$ cat config.mk
export PLATFORM = asap7
export DESIGN_NAME = adc_capture_sequencer_flat
export DESIGN_NICKNAME = d
export VERILOG_FILES = /design/src/rtl/adc_seq_pkg.sv /design/src/rtl/adc_seq_if.sv /design/src/rtl/done_edge_sync.sv /design/src/rtl/adc_capture_sequencer.sv /design/src/flat_wrapper.sv
export SDC_FILE = /design/constraint.sdc
export NUM_CORES = 1
export LEC_CHECK = 0
export ABC_AREA = 1
export BUFFER_PORTS_ARGS = -buffer_cell BUFx2_ASAP7_75t_R
export CORE_ASPECT_RATIO = 1.4
export CORE_MARGIN = 2
export CORE_UTILIZATION = 50
export CORNER = TC
export CTS_BUF_LIST = BUFx4_ASAP7_75t_R BUFx8_ASAP7_75t_R
export CTS_CLUSTER_DIAMETER = 5
export DETAILED_ROUTE_END_ITERATION = 6
export PLACE_DENSITY_LB_ADDON = 0.15
export SKIP_LAST_GASP = 1
export SLEW_MARGIN = 20
export SYNTH_ARGS = -nofsm -noshare
export SYNTH_HDL_FRONTEND = slang
export SYNTH_SLANG_ARGS = --single-unit
$ cat constraint.sdc
# times in ps, capacitances in fF
create_clock -name adc_clk -period 280 [get_ports adc_clk]
set_input_delay 14 -clock adc_clk [delete_from_list [all_inputs] [get_ports adc_clk]]
set_output_delay 14 -clock adc_clk [all_outputs]
set_load 1 [all_outputs]
$ cat src/rtl/adc_seq_pkg.sv
// Shared definitions for the ADC capture sequencer.
//   seq_state_e : FSM state encoding (also visible on FSM_STATE for debug)
//   ch_w()      : channel-select width, never below 1 bit
//   tmr_w()     : width of the shared down-counter for the given cycle counts
package adc_seq_pkg;

    typedef enum logic [2:0] {
        ST_WAITING = 3'b000,
        ST_RST     = 3'b001,
        ST_STOPPED = 3'b011,
        ST_WRITE   = 3'b100,
        ST_HOLD    = 3'b110
    } seq_state_e;

    function automatic int ch_w(input int n);
        return (n > 1) ? $clog2(n) : 1;
    endfunction

    // The counter only ever holds (cycles - 1), so $clog2(max) bits suffice.
    function automatic int tmr_w(input int a, input int b, input int c);
        int m;
        m = a;
        if (b > m) m = b;
        if (c > m) m = c;
        return (m > 1) ? $clog2(m) : 1;
    endfunction

endpackage

$ cat src/rtl/adc_seq_if.sv
// Bundles the ADC handshake and channel-register strobes of the sequencer.
//   master : the sequencer (drives strobes/status, receives enable/mode/done)
//   slave  : the ADC / register-file side
interface adc_seq_if
    import adc_seq_pkg::*;
#(
    parameter int N_CH  = 4,
    parameter int CNT_W = 16
);
    localparam int CH_W = ch_w(N_CH);

    logic              enable;
    logic              single_shot;
    logic              done;
    logic [N_CH-1:0]   REG_WRITE;
    logic              REG_RST;
    logic              ADC_RST;
    logic [CH_W-1:0]   ch_sel;
    logic              frame_done;
    logic [CNT_W-1:0]  sample_cnt;
    logic              busy;
    logic              timeout_err;
    logic              overrun_err;
    logic [2:0]        FSM_STATE;

    modport master (
        input  enable, single_shot, done,
        output REG_WRITE, REG_RST, ADC_RST, ch_sel, frame_done, sample_cnt,
               busy, timeout_err, overrun_err, FSM_STATE
    );

    modport slave (
        output enable, single_shot, done,
        input  REG_WRITE, REG_RST, ADC_RST, ch_sel, frame_done, sample_cnt,
               busy, timeout_err, overrun_err, FSM_STATE
    );

endinterface

$ cat src/rtl/done_edge_sync.sv
// Two-flop synchroniser for an asynchronous level plus rising-edge detect.
//   clk      : sampling clock
//   rst_n    : synchronous active-low reset
//   async_i  : asynchronous level input
//   rise_o   : registered one-cycle pulse per rising edge of async_i
// The edge pulse is registered so that consumers see a glitch-free flop
// output; a level first sampled at edge t gives rise_o high after edge t+2.
module done_edge_sync (
    input  logic clk,
    input  logic rst_n,
    input  logic async_i,
    output logic rise_o
);

    logic s1_q, s2_q, s3_q, rise_q;

    always_ff @(posedge clk) begin
        if (!rst_n) begin
            s1_q   <= 1'b0;
            s2_q   <= 1'b0;
            s3_q   <= 1'b0;
            rise_q <= 1'b0;
        end else begin
            s1_q   <= async_i;
            s2_q   <= s1_q;
            s3_q   <= s2_q;
            rise_q <= s2_q & ~s3_q;
        end
    end

    assign rise_o = rise_q;

endmodule

$ cat src/rtl/adc_capture_sequencer.sv
// Round-robin ADC capture sequencer: waits for a conversion-done edge,
// strobes the per-channel register write, then pulses the ADC reset.
//   adc_clk : sole clock
//   rst_n   : synchronous active-low reset
//   bus     : adc_seq_if.master (enable, single_shot, done in; strobes,
//             channel select, counters, error flags and debug state out)
//
// state   | meaning
// STOPPED | idle, channel registers and ADC held in reset
// WAITING | waiting for done edge, timeout timer running
// WRITE   | REG_WRITE[ch_sel] strobe for WRITE_CYCLES cycles
// RST     | ADC_RST pulse for RST_CYCLES cycles, then advance channel
// HOLD    | single-shot frame complete, frozen until enable drops
module adc_capture_sequencer
    import adc_seq_pkg::*;
#(
    parameter int N_CH           = 4,
    parameter int WRITE_CYCLES   = 1,
    parameter int RST_CYCLES     = 2,
    parameter int TIMEOUT_CYCLES = 1024,
    parameter int CNT_W          = 16
) (
    input  logic      adc_clk,
    input  logic      rst_n,
    adc_seq_if.master bus
);

    localparam int CH_W = ch_w(N_CH);
    localparam int TM_W = tmr_w(WRITE_CYCLES, RST_CYCLES, TIMEOUT_CYCLES);

    localparam logic [TM_W-1:0] WR_LOAD = TM_W'(WRITE_CYCLES - 1);
    localparam logic [TM_W-1:0] RS_LOAD = TM_W'(RST_CYCLES - 1);
    localparam logic [TM_W-1:0] TO_LOAD =
        (TIMEOUT_CYCLES > 0) ? TM_W'(TIMEOUT_CYCLES - 1) : '0;
    localparam logic [CH_W-1:0] LAST_CH = CH_W'(N_CH - 1);

    logic done_rise;

    done_edge_sync u_done_sync (
        .clk     (adc_clk),
        .rst_n   (rst_n),
        .async_i (bus.done),
        .rise_o  (done_rise)
    );

    seq_state_e       state_q, state_d;
    logic [TM_W-1:0]  tmr_q, tmr_d;
    logic [CH_W-1:0]  ch_q, ch_d;
    logic [CNT_W-1:0] cnt_q, cnt_d;
    logic             to_pass_q, to_pass_d;   // current RST pass is a timeout recovery
    logic             to_err_q, to_err_d;
    logic             ov_err_q, ov_err_d;
    logic             frame_q, frame_d;
    logic [N_CH-1:0]  reg_write_q, reg_write_d;
    logic             reg_rst_q, reg_rst_d;
    logic             adc_rst_q, adc_rst_d;
    logic             busy_q, busy_d;

    always_ff @(posedge adc_clk) begin
        if (!rst_n) begin
            state_q     <= ST_STOPPED;
            tmr_q       <= '0;
            ch_q        <= '0;
            cnt_q       <= '0;
            to_pass_q   <= 1'b0;
            to_err_q    <= 1'b0;
            ov_err_q    <= 1'b0;
            frame_q     <= 1'b0;
            reg_write_q <= '0;
            reg_rst_q   <= 1'b1;
            adc_rst_q   <= 1'b1;
            busy_q      <= 1'b0;
        end else begin
            state_q     <= state_d;
            tmr_q       <= tmr_d;
            ch_q        <= ch_d;
            cnt_q       <= cnt_d;
            to_pass_q   <= to_pass_d;
            to_err_q    <= to_err_d;
            ov_err_q    <= ov_err_d;
            frame_q     <= frame_d;
            reg_write_q <= reg_write_d;
            reg_rst_q   <= reg_rst_d;
            adc_rst_q   <= adc_rst_d;
            busy_q      <= busy_d;
        end
    end

    always_comb begin
        state_d   = state_q;
        tmr_d     = tmr_q;
        ch_d      = ch_q;
        cnt_d     = cnt_q;
        to_pass_d = to_pass_q;
        to_err_d  = to_err_q;
        ov_err_d  = ov_err_q;
        frame_d   = 1'b0;

        if (done_rise && (state_q == ST_WRITE || state_q == ST_RST ||
                          state_q == ST_HOLD))
            ov_err_d = 1'b1;

        if (!bus.enable) begin
            state_d = ST_STOPPED;
        end else begin
            case (state_q)
                ST_STOPPED: begin
                    state_d  = ST_WAITING;
                    tmr_d    = TO_LOAD;
                    ch_d     = '0;
                    to_err_d = 1'b0;
                end
                ST_WAITING: begin
                    // done edge has priority over a coincident timeout
                    if (done_rise) begin
                        state_d   = ST_WRITE;
                        tmr_d     = WR_LOAD;
                        to_pass_d = 1'b0;
                    end else if (TIMEOUT_CYCLES != 0) begin
                        if (tmr_q == '0) begin
                            state_d   = ST_RST;
                            tmr_d     = RS_LOAD;
                            to_pass_d = 1'b1;
                            to_err_d  = 1'b1;
                        end else begin
                            tmr_d = tmr_q - TM_W'(1);
                        end
                    end
                end
                ST_WRITE: begin
                    if (tmr_q == '0) begin
                        state_d = ST_RST;
                        tmr_d   = RS_LOAD;
                    end else begin
                        tmr_d = tmr_q - TM_W'(1);
                    end
                end
                ST_RST: begin
                    if (tmr_q == '0) begin
                        tmr_d   = TO_LOAD;
                        state_d = ST_WAITING;
                        if (to_pass_q) begin
                            to_pass_d = 1'b0;
                        end else begin
                            cnt_d = cnt_q + CNT_W'(1);
                            if (ch_q == LAST_CH) begin
                                ch_d    = '0;
                                frame_d = 1'b1;
                                if (bus.single_shot)
                                    state_d = ST_HOLD;
                            end else begin
                                ch_d = ch_q + CH_W'(1);
                            end
                        end
                    end else begin
                        tmr_d = tmr_q - TM_W'(1);
                    end
                end
                ST_HOLD: begin
                    state_d = ST_HOLD;
                end
                default: begin
                    state_d = ST_STOPPED;
                end
            endcase
        end
    end

    // Moore outputs decoded from the next state so they register in step
    // with the state they belong to.
    always_comb begin
        reg_write_d = '0;
        for (int i = 0; i < N_CH; i++)
            reg_write_d[i] = (state_d == ST_WRITE) && (ch_d == CH_W'(i));
        reg_rst_d = (state_d == ST_STOPPED);
        adc_rst_d = (state_d == ST_STOPPED) || (state_d == ST_RST);
        busy_d    = (state_d == ST_WRITE) || (state_d == ST_RST);
    end

    assign bus.REG_WRITE   = reg_write_q;
    assign bus.REG_RST     = reg_rst_q;
    assign bus.ADC_RST     = adc_rst_q;
    assign bus.ch_sel      = ch_q;
    assign bus.frame_done  = frame_q;
    assign bus.sample_cnt  = cnt_q;
    assign bus.busy        = busy_q;
    assign bus.timeout_err = to_err_q;
    assign bus.overrun_err = ov_err_q;
    assign bus.FSM_STATE   = state_q;

endmodule

$ cat src/flat_wrapper.sv
// flat-port wrapper written by rule: the top's interface ports become plain ports
module adc_capture_sequencer_flat import adc_seq_pkg::*;
#(
    parameter int N_CH           = 4,
    parameter int WRITE_CYCLES   = 1,
    parameter int RST_CYCLES     = 2,
    parameter int TIMEOUT_CYCLES = 1024,
    parameter int CNT_W          = 16
)
  (adc_clk, rst_n, bus_enable, bus_single_shot, bus_done, bus_REG_WRITE, bus_REG_RST, bus_ADC_RST, bus_ch_sel, bus_frame_done, bus_sample_cnt, bus_busy, bus_timeout_err, bus_overrun_err, bus_FSM_STATE);
  adc_seq_if #(.N_CH(N_CH), .CNT_W(CNT_W)) bus_i ();
  input  logic adc_clk;
  input  logic rst_n;
  input wire logic [$bits(bus_i.enable)-1:0] bus_enable;
  input wire logic [$bits(bus_i.single_shot)-1:0] bus_single_shot;
  input wire logic [$bits(bus_i.done)-1:0] bus_done;
  output wire logic [$bits(bus_i.REG_WRITE)-1:0] bus_REG_WRITE;
  output wire logic [$bits(bus_i.REG_RST)-1:0] bus_REG_RST;
  output wire logic [$bits(bus_i.ADC_RST)-1:0] bus_ADC_RST;
  output wire logic [$bits(bus_i.ch_sel)-1:0] bus_ch_sel;
  output wire logic [$bits(bus_i.frame_done)-1:0] bus_frame_done;
  output wire logic [$bits(bus_i.sample_cnt)-1:0] bus_sample_cnt;
  output wire logic [$bits(bus_i.busy)-1:0] bus_busy;
  output wire logic [$bits(bus_i.timeout_err)-1:0] bus_timeout_err;
  output wire logic [$bits(bus_i.overrun_err)-1:0] bus_overrun_err;
  output wire logic [$bits(bus_i.FSM_STATE)-1:0] bus_FSM_STATE;
  assign bus_i.enable = bus_enable;
  assign bus_i.single_shot = bus_single_shot;
  assign bus_i.done = bus_done;
  assign bus_REG_WRITE = bus_i.REG_WRITE;
  assign bus_REG_RST = bus_i.REG_RST;
  assign bus_ADC_RST = bus_i.ADC_RST;
  assign bus_ch_sel = bus_i.ch_sel;
  assign bus_frame_done = bus_i.frame_done;
  assign bus_sample_cnt = bus_i.sample_cnt;
  assign bus_busy = bus_i.busy;
  assign bus_timeout_err = bus_i.timeout_err;
  assign bus_overrun_err = bus_i.overrun_err;
  assign bus_FSM_STATE = bus_i.FSM_STATE;
  adc_capture_sequencer #(.N_CH(N_CH), .WRITE_CYCLES(WRITE_CYCLES), .RST_CYCLES(RST_CYCLES), .TIMEOUT_CYCLES(TIMEOUT_CYCLES), .CNT_W(CNT_W)) u_core (.adc_clk(adc_clk), .rst_n(rst_n), .bus(bus_i));
endmodule
# Yosys cells after proc, flatten, opt, wreduce, memory -nomap -nowiden
# Index checks and enable logic that the tools add are counted.
[totals] register_bits=46 inputBits=5 out_inout_bits=31
[classes] n_eq_ne=15 add_sub_neg=3 muxes=24 bitwise=7 reduce_logical=20
[op_table] operator="$pmux W10 S4" n=1
[op_table] operator="$mux W10" n=3
[op_table] operator="$mux W3" n=7
[op_table] operator="$add A16 B1 Y16 const B" n=1
[op_table] operator="$pmux W3 S5" n=1
[op_table] operator="$reduce_and A4 Y1" n=3
[op_table] operator="$logic_not A10 Y1" n=1
[op_table] operator="$sub A10 B1 Y10 const B" n=1
[op_table] operator="$eq A3 B3 Y1 const B" n=3
[op_table] operator="$mux W2" n=4
[op_table] operator="$eq A2 B2 Y1 const B" n=3
[op_table] operator="$eq A3 B1 Y1 const B" n=2
[op_table] operator="$eq A3 B2 Y1 const B" n=2
[op_table] operator="$not A1 Y1" n=6
[op_table] operator="$logic_and A1 B1 Y1" n=5
[op_table] operator="$mux W1" n=5
[op_table] operator="$reduce_or A5 Y1" n=1
[op_table] operator="$logic_or A1 B1 Y1" n=4
[op_table] operator="$ne A2 B2 Y1 const B" n=2
[op_table] operator="$pmux W1 S2" n=2
[op_table] operator="$pmux W2 S2" n=1
[op_table] operator="$reduce_bool A2 Y1" n=2
[op_table] operator="$reduce_bool A4 Y1" n=1
[op_table] operator="$logic_not A3 Y1" n=1
[op_table] operator="7 further kinds" n=7

# Depth between registers and ports, before layout
[depth] depth_word=8 mapped_depth=10

# Hierarchy
# From an unflattened synthesis, not the netlist that was laid out.
[hier_totals] cells_unflattened=319 hier_area_um2=39.701
[modules_own_cells] module="adc_capture_sequencer" area_per_inst_um2=37.821 cells_each=308 seq_area_each_um2=11.956 n_inst=1
[modules_own_cells] module="done_edge_sync" area_per_inst_um2=1.881 cells_each=11 seq_area_each_um2=1.166 n_inst=1

# Least setup slack after synthesis
# No wires, ideal clock.
[synth_timing] path_kind="register -> register" startpoint="register u_core.tmr_q[0]" endpoint="register u_core.cnt_q[2] (netlist: u_core.bus.sample_cnt[2])" stages_incl_launch_ff=9 required_ps=260.6 setup_slack_ps=-13.7 t_arrival_ps=274.3 path_cell_list="DFFHQNx1 -> NAND2x2 -> NOR2x2 -> NAND3x2 -> NOR2x2 -> NAND2x2 -> NOR2x2 -> AO21x2 -> NOR2x2"
[synth_between] elab_chain_len=2
[synth_rtl] element="from (decl)" line_no="adc_capture_sequencer.sv:47" text="logic [TM_W-1:0] tmr_q, tmr_d;"
[synth_rtl] element="from (signal assigned)" line_no="adc_capture_sequencer.sv:75" text="tmr_q <= tmr_d;"
[synth_rtl] element="$logic_not A10 Y1" line_no="adc_capture_sequencer.sv:139" text="if (tmr_q == '0) begin"
[synth_rtl] element="$reduce_and A4 Y1 (no source line)"
[synth_rtl] element="to (signal assigned)" line_no="adc_capture_sequencer.sv:77" text="cnt_q <= cnt_d;"
[synth_rtl] element="to (decl)" line_no="adc_capture_sequencer.sv:49" text="logic [CNT_W-1:0] cnt_q, cnt_d;"
# No other way between the ends.
# A chain may end at the register's enable or synchronous reset.

# Final worst setup path
[layout_timing] startpoint="register u_core.tmr_q[8]" endpoint="register u_core.busy_q (netlist: u_core.bus.busy)"
[layout_between] elab_chain_len=7 word_cells_on_any_way=9 classes_between="eq/ne (2); mux (5); reduce/logical (2)"
[layout_rtl] element="$logic_not A10 Y1 (*)" line_no="adc_capture_sequencer.sv:120, adc_capture_sequencer.sv:131, adc_capture_sequencer.sv:139"
[layout_rtl] element="$mux W3" line_no="adc_capture_sequencer.sv:120, adc_capture_sequencer.sv:131"
[layout_rtl] element="$mux W3" line_no="adc_capture_sequencer.sv:115" text="if (done_rise) begin"
[layout_rtl] element="$pmux W3 S5 (*)" line_no="adc_capture_sequencer.sv:106" text="case (state_q)"
[layout_rtl] element="$mux W3 (*)" line_no="adc_capture_sequencer.sv:103" text="if (!bus.enable) begin"
[layout_rtl] element="$eq A3 B3 Y1 or $eq A3 B1 Y1 (tied branches)" line_no="adc_capture_sequencer.sv:177" text="busy_d = (state_d == ST_WRITE) || (state_d == ST_RST);"
[layout_rtl] element="$logic_or A1 B1 Y1 (*)" line_no="adc_capture_sequencer.sv:177"
[layout_rtl] element="to (signal assigned)" line_no="adc_capture_sequencer.sv:85" text="busy_q <= busy_d;"
[layout_rtl] element="to (decl)" line_no="adc_capture_sequencer.sv:57" text="logic busy_q, busy_d;"
# Mark *: on every way between the ends. The rest lies on a longest branch, timed or not.

==> flow_metrics.tcl <==
set metrics [dict create \
    cts_max_path_buffers 2 \
    finalPower_mw 0.392 \
    worst_slew_pin_slew_ps 93.1 \
    hold_violations 0 \
    synth.top_cells.by_area "DFFHQNx1 (34%), AOI21x1 (7.9%), NOR2x1 (7.3%), AO21x1 (6.4%), NAND2x1 (5.5%)" \
    detail_route.vias_per_cell 5.87 \
    rows 37 \
    synth_seq_cells 45 \
    synthDistinctLibCells 32 \
    fill_cells 414 \
    synth_common_cells "INVx1 (47), DFFHQNx1 (45), NOR2x1 (32)" \
    start_util_pct 52.3 \
    syn_area_um2 38.4 \
    area_growth_syn_to_layout_pct 18.7 \
    critPathArrivalTime_ps 320 \
    final_cells 445 \
    synth-main-ff-cell "DFFHQNx1" \
    firstDrtPassIters 3 \
    crit_start "u_core.tmr_q[8]" \
    finalSetupViolCount 0 \
    place_inst 431 \
    slew_headroom_pct 70.9 \
    grt_pass1_wl_um 1210 \
    hp-class "in2reg" \
    crit_path_max_fanout 8 \
    core_um2 73.4 \
    h-tree-depth 2 \
    synth_top_cell_by_area "DFFHQNx1" \
    max_freq_mhz 3670 \
    p_per_area_mw_per_mm2 8600 \
    drive_above_1_share_pct 34.2 \
    period_minus_slack_ps 272 \
    route.detailed.drc 0 \
    ys_seq_area_share_pct 34.2 \
    antenna_cells 0 \
    rsz0062_at_grt "false" \
    drtAntennaViolNets 0 \
    synth_top_area_share_pct 34.2 \
    wl_per_cell_um 1.64 \
    design.die.area_um2 164 \
    die_w_um 11.4 \
    dp_hpwl_um 594 \
    critPathMostFrequentCell "NAND2x1" \
    status "complete, no violations" \
    min_period_over_period_pct 97.3 \
    syn-num-nets 315 \
    clk_latency_ps 58 \
    drt-total-wl_um 729 \
    final_util_pct 62.1 \
    grt_max_degree 26 \
    grt_usage_pct 5.61 \
    route.vias.total 2613 \
    peakVddDrop_v 0.00265 \
    start_kind "register" \
    root_buffer "BUFx4" \
    crit_chain "NAND2x2 -> INVx8 -> NAND3x2 -> BUFx3 -> NAND2x1 -> NAND2x1 -> OAI21x1 -> NAND2x1 -> AND2x2" \
    cp_slowest_cell "DFFHQNx1" \
    numCtsBuffers 5 \
    async_reset_ff_share_pct 0 \
    tritoncts "done" \
    io_pins 36 \
    fin_skew_ps 3.35 \
    r2r_start "u_core.tmr_q[8]" \
    maxSlewViolCount 0 \
    syn_inst 310 \
    portBuffers 35 \
    cpPeakStageDelay_ps 71 \
    avgSynthCellArea_um2 0.124 \
    cts.sinks 45 \
    grt_pass1_vias 2639 \
    drt_iter0_drc 34 \
    die_height_um 14.4 \
    criticalPathCategory "reg2reg" \
    path_clk_slew_ps 28 \
    crit_required_ps 328 \
    yosys_warnings 1 \
    grt_overflow 0 \
    maxCapViolations 0 \
    finalNetCount 375 \
    power_leakage_nw 39.9 \
    hold_path.startpoint "bus_done" \
    gp_congestion 0.560 \
    end_kind "register" \
    synth_most_common_cell "INVx1" \
]
## cell usage in the layout (no fill, tap or decap), drive strengths merged
master,count
AND2,13
AND3,4
AND4,3
AO21,29
AO32,1
AOI21,26
AOI211,1
AOI221,2
BUF,68
DFFHQN,45
INV,57
NAND2,30
NAND3,9
NOR2,43
NOR3,3
OA21,7
OAI21,15
OR2,2
OR3,7
OR4,1
OR5,1
XOR2,4
## state kept, by name (all words and copies together) (netlist names), 2 cells and up
register               cells
u_core.bus.sample_cnt     16
u_core.tmr_q              10
u_core.bus.REG_WRITE       4
u_core.bus.FSM_STATE       2
u_core.bus.ch_sel          2
## what timing repair did
item / 4_1_cts / 5_1_grt
setup buffers: 0 / 3
setup endpoints to repair: 0 / 7
hold buffers: 3 / 0
endpoints found under the hold margin: 3 / 0
gates resized for setup: 0 / 1
## area by class of cell
class                   count  area (µm²)  share of cell area [%]
well taps                  74        2.16                    4.74
flip-flops and latches     45        13.1                    28.8
repair buffers             63        4.96                    10.9
clock buffers               5       0.510                    1.12
inverters                  54        2.58                    5.66
multi-input cells         201        22.0                    48.2
clock inverters             3       0.262                   0.576
## report_power, final
part,internal [mW],switching (mW),leakage [nW]
clock network,0.0380,0.0682,0.904
logic,0.0355,0.0486,29.1
registers,0.196,0.00540,9.97
total,0.270,0.122,39.9
## metrics by stage
step                TNS, ps  cell area (µm²)  hold slack (ps)  worst slack [ps]
finish                    0             45.6             3.82              7.69
global route              0             45.6            0.374             0.702
CTS                       0             45.2             2.11              3.23
detailed placement        0             44.3             36.9              3.72
global placement          0             44.3             36.6              4.91
floorplan             -83.3             38.4             20.0             -13.5
## worst max-delay path, delay by kind of cell (launching register included)
family | cells | cell delay (ps)
AO/OA/AOI/OAI | 1 | 13
buffers and inverters | 2 | 42
flip-flops | 1 | 71
AND/OR/NAND/NOR | 6 | 131
## layer usage
layer	track usage, %	vias to the layer above	wire length, µm
M2	9.12	1398	238
M3	13.7	77	423
M5	2.00	0	29
M7	0	-	0
M6	0	0	0
M1	-	1105	-
M4	2.03	33	37
## final timing paths
path | endpoint | slack (ps) | depth (start not counted)
worst max-delay path | u_core.bus.busy | 8 | 9
worst min-delay path | u_core.u_done_sync.s1_q | 4 | 4
worst max register to register | u_core.bus.busy | 8 | 9
worst min register to register | u_core.u_done_sync.s2_q | 49 | 1
## cell families (layout without fill, tap and decap cells)
family | after synthesis | after routing | synth area share [%]
AND/OR/NAND/NOR | 116 | 116 | 32.6
flip-flops | 45 | 45 | 34.2
AO/OA/AOI/OAI | 81 | 81 | 22.8
XOR/XNOR | 4 | 4 | 1.67
buffers and inverters | 64 | 125 | 8.70
Note: power is estimated with default switching activity, not from simulation.
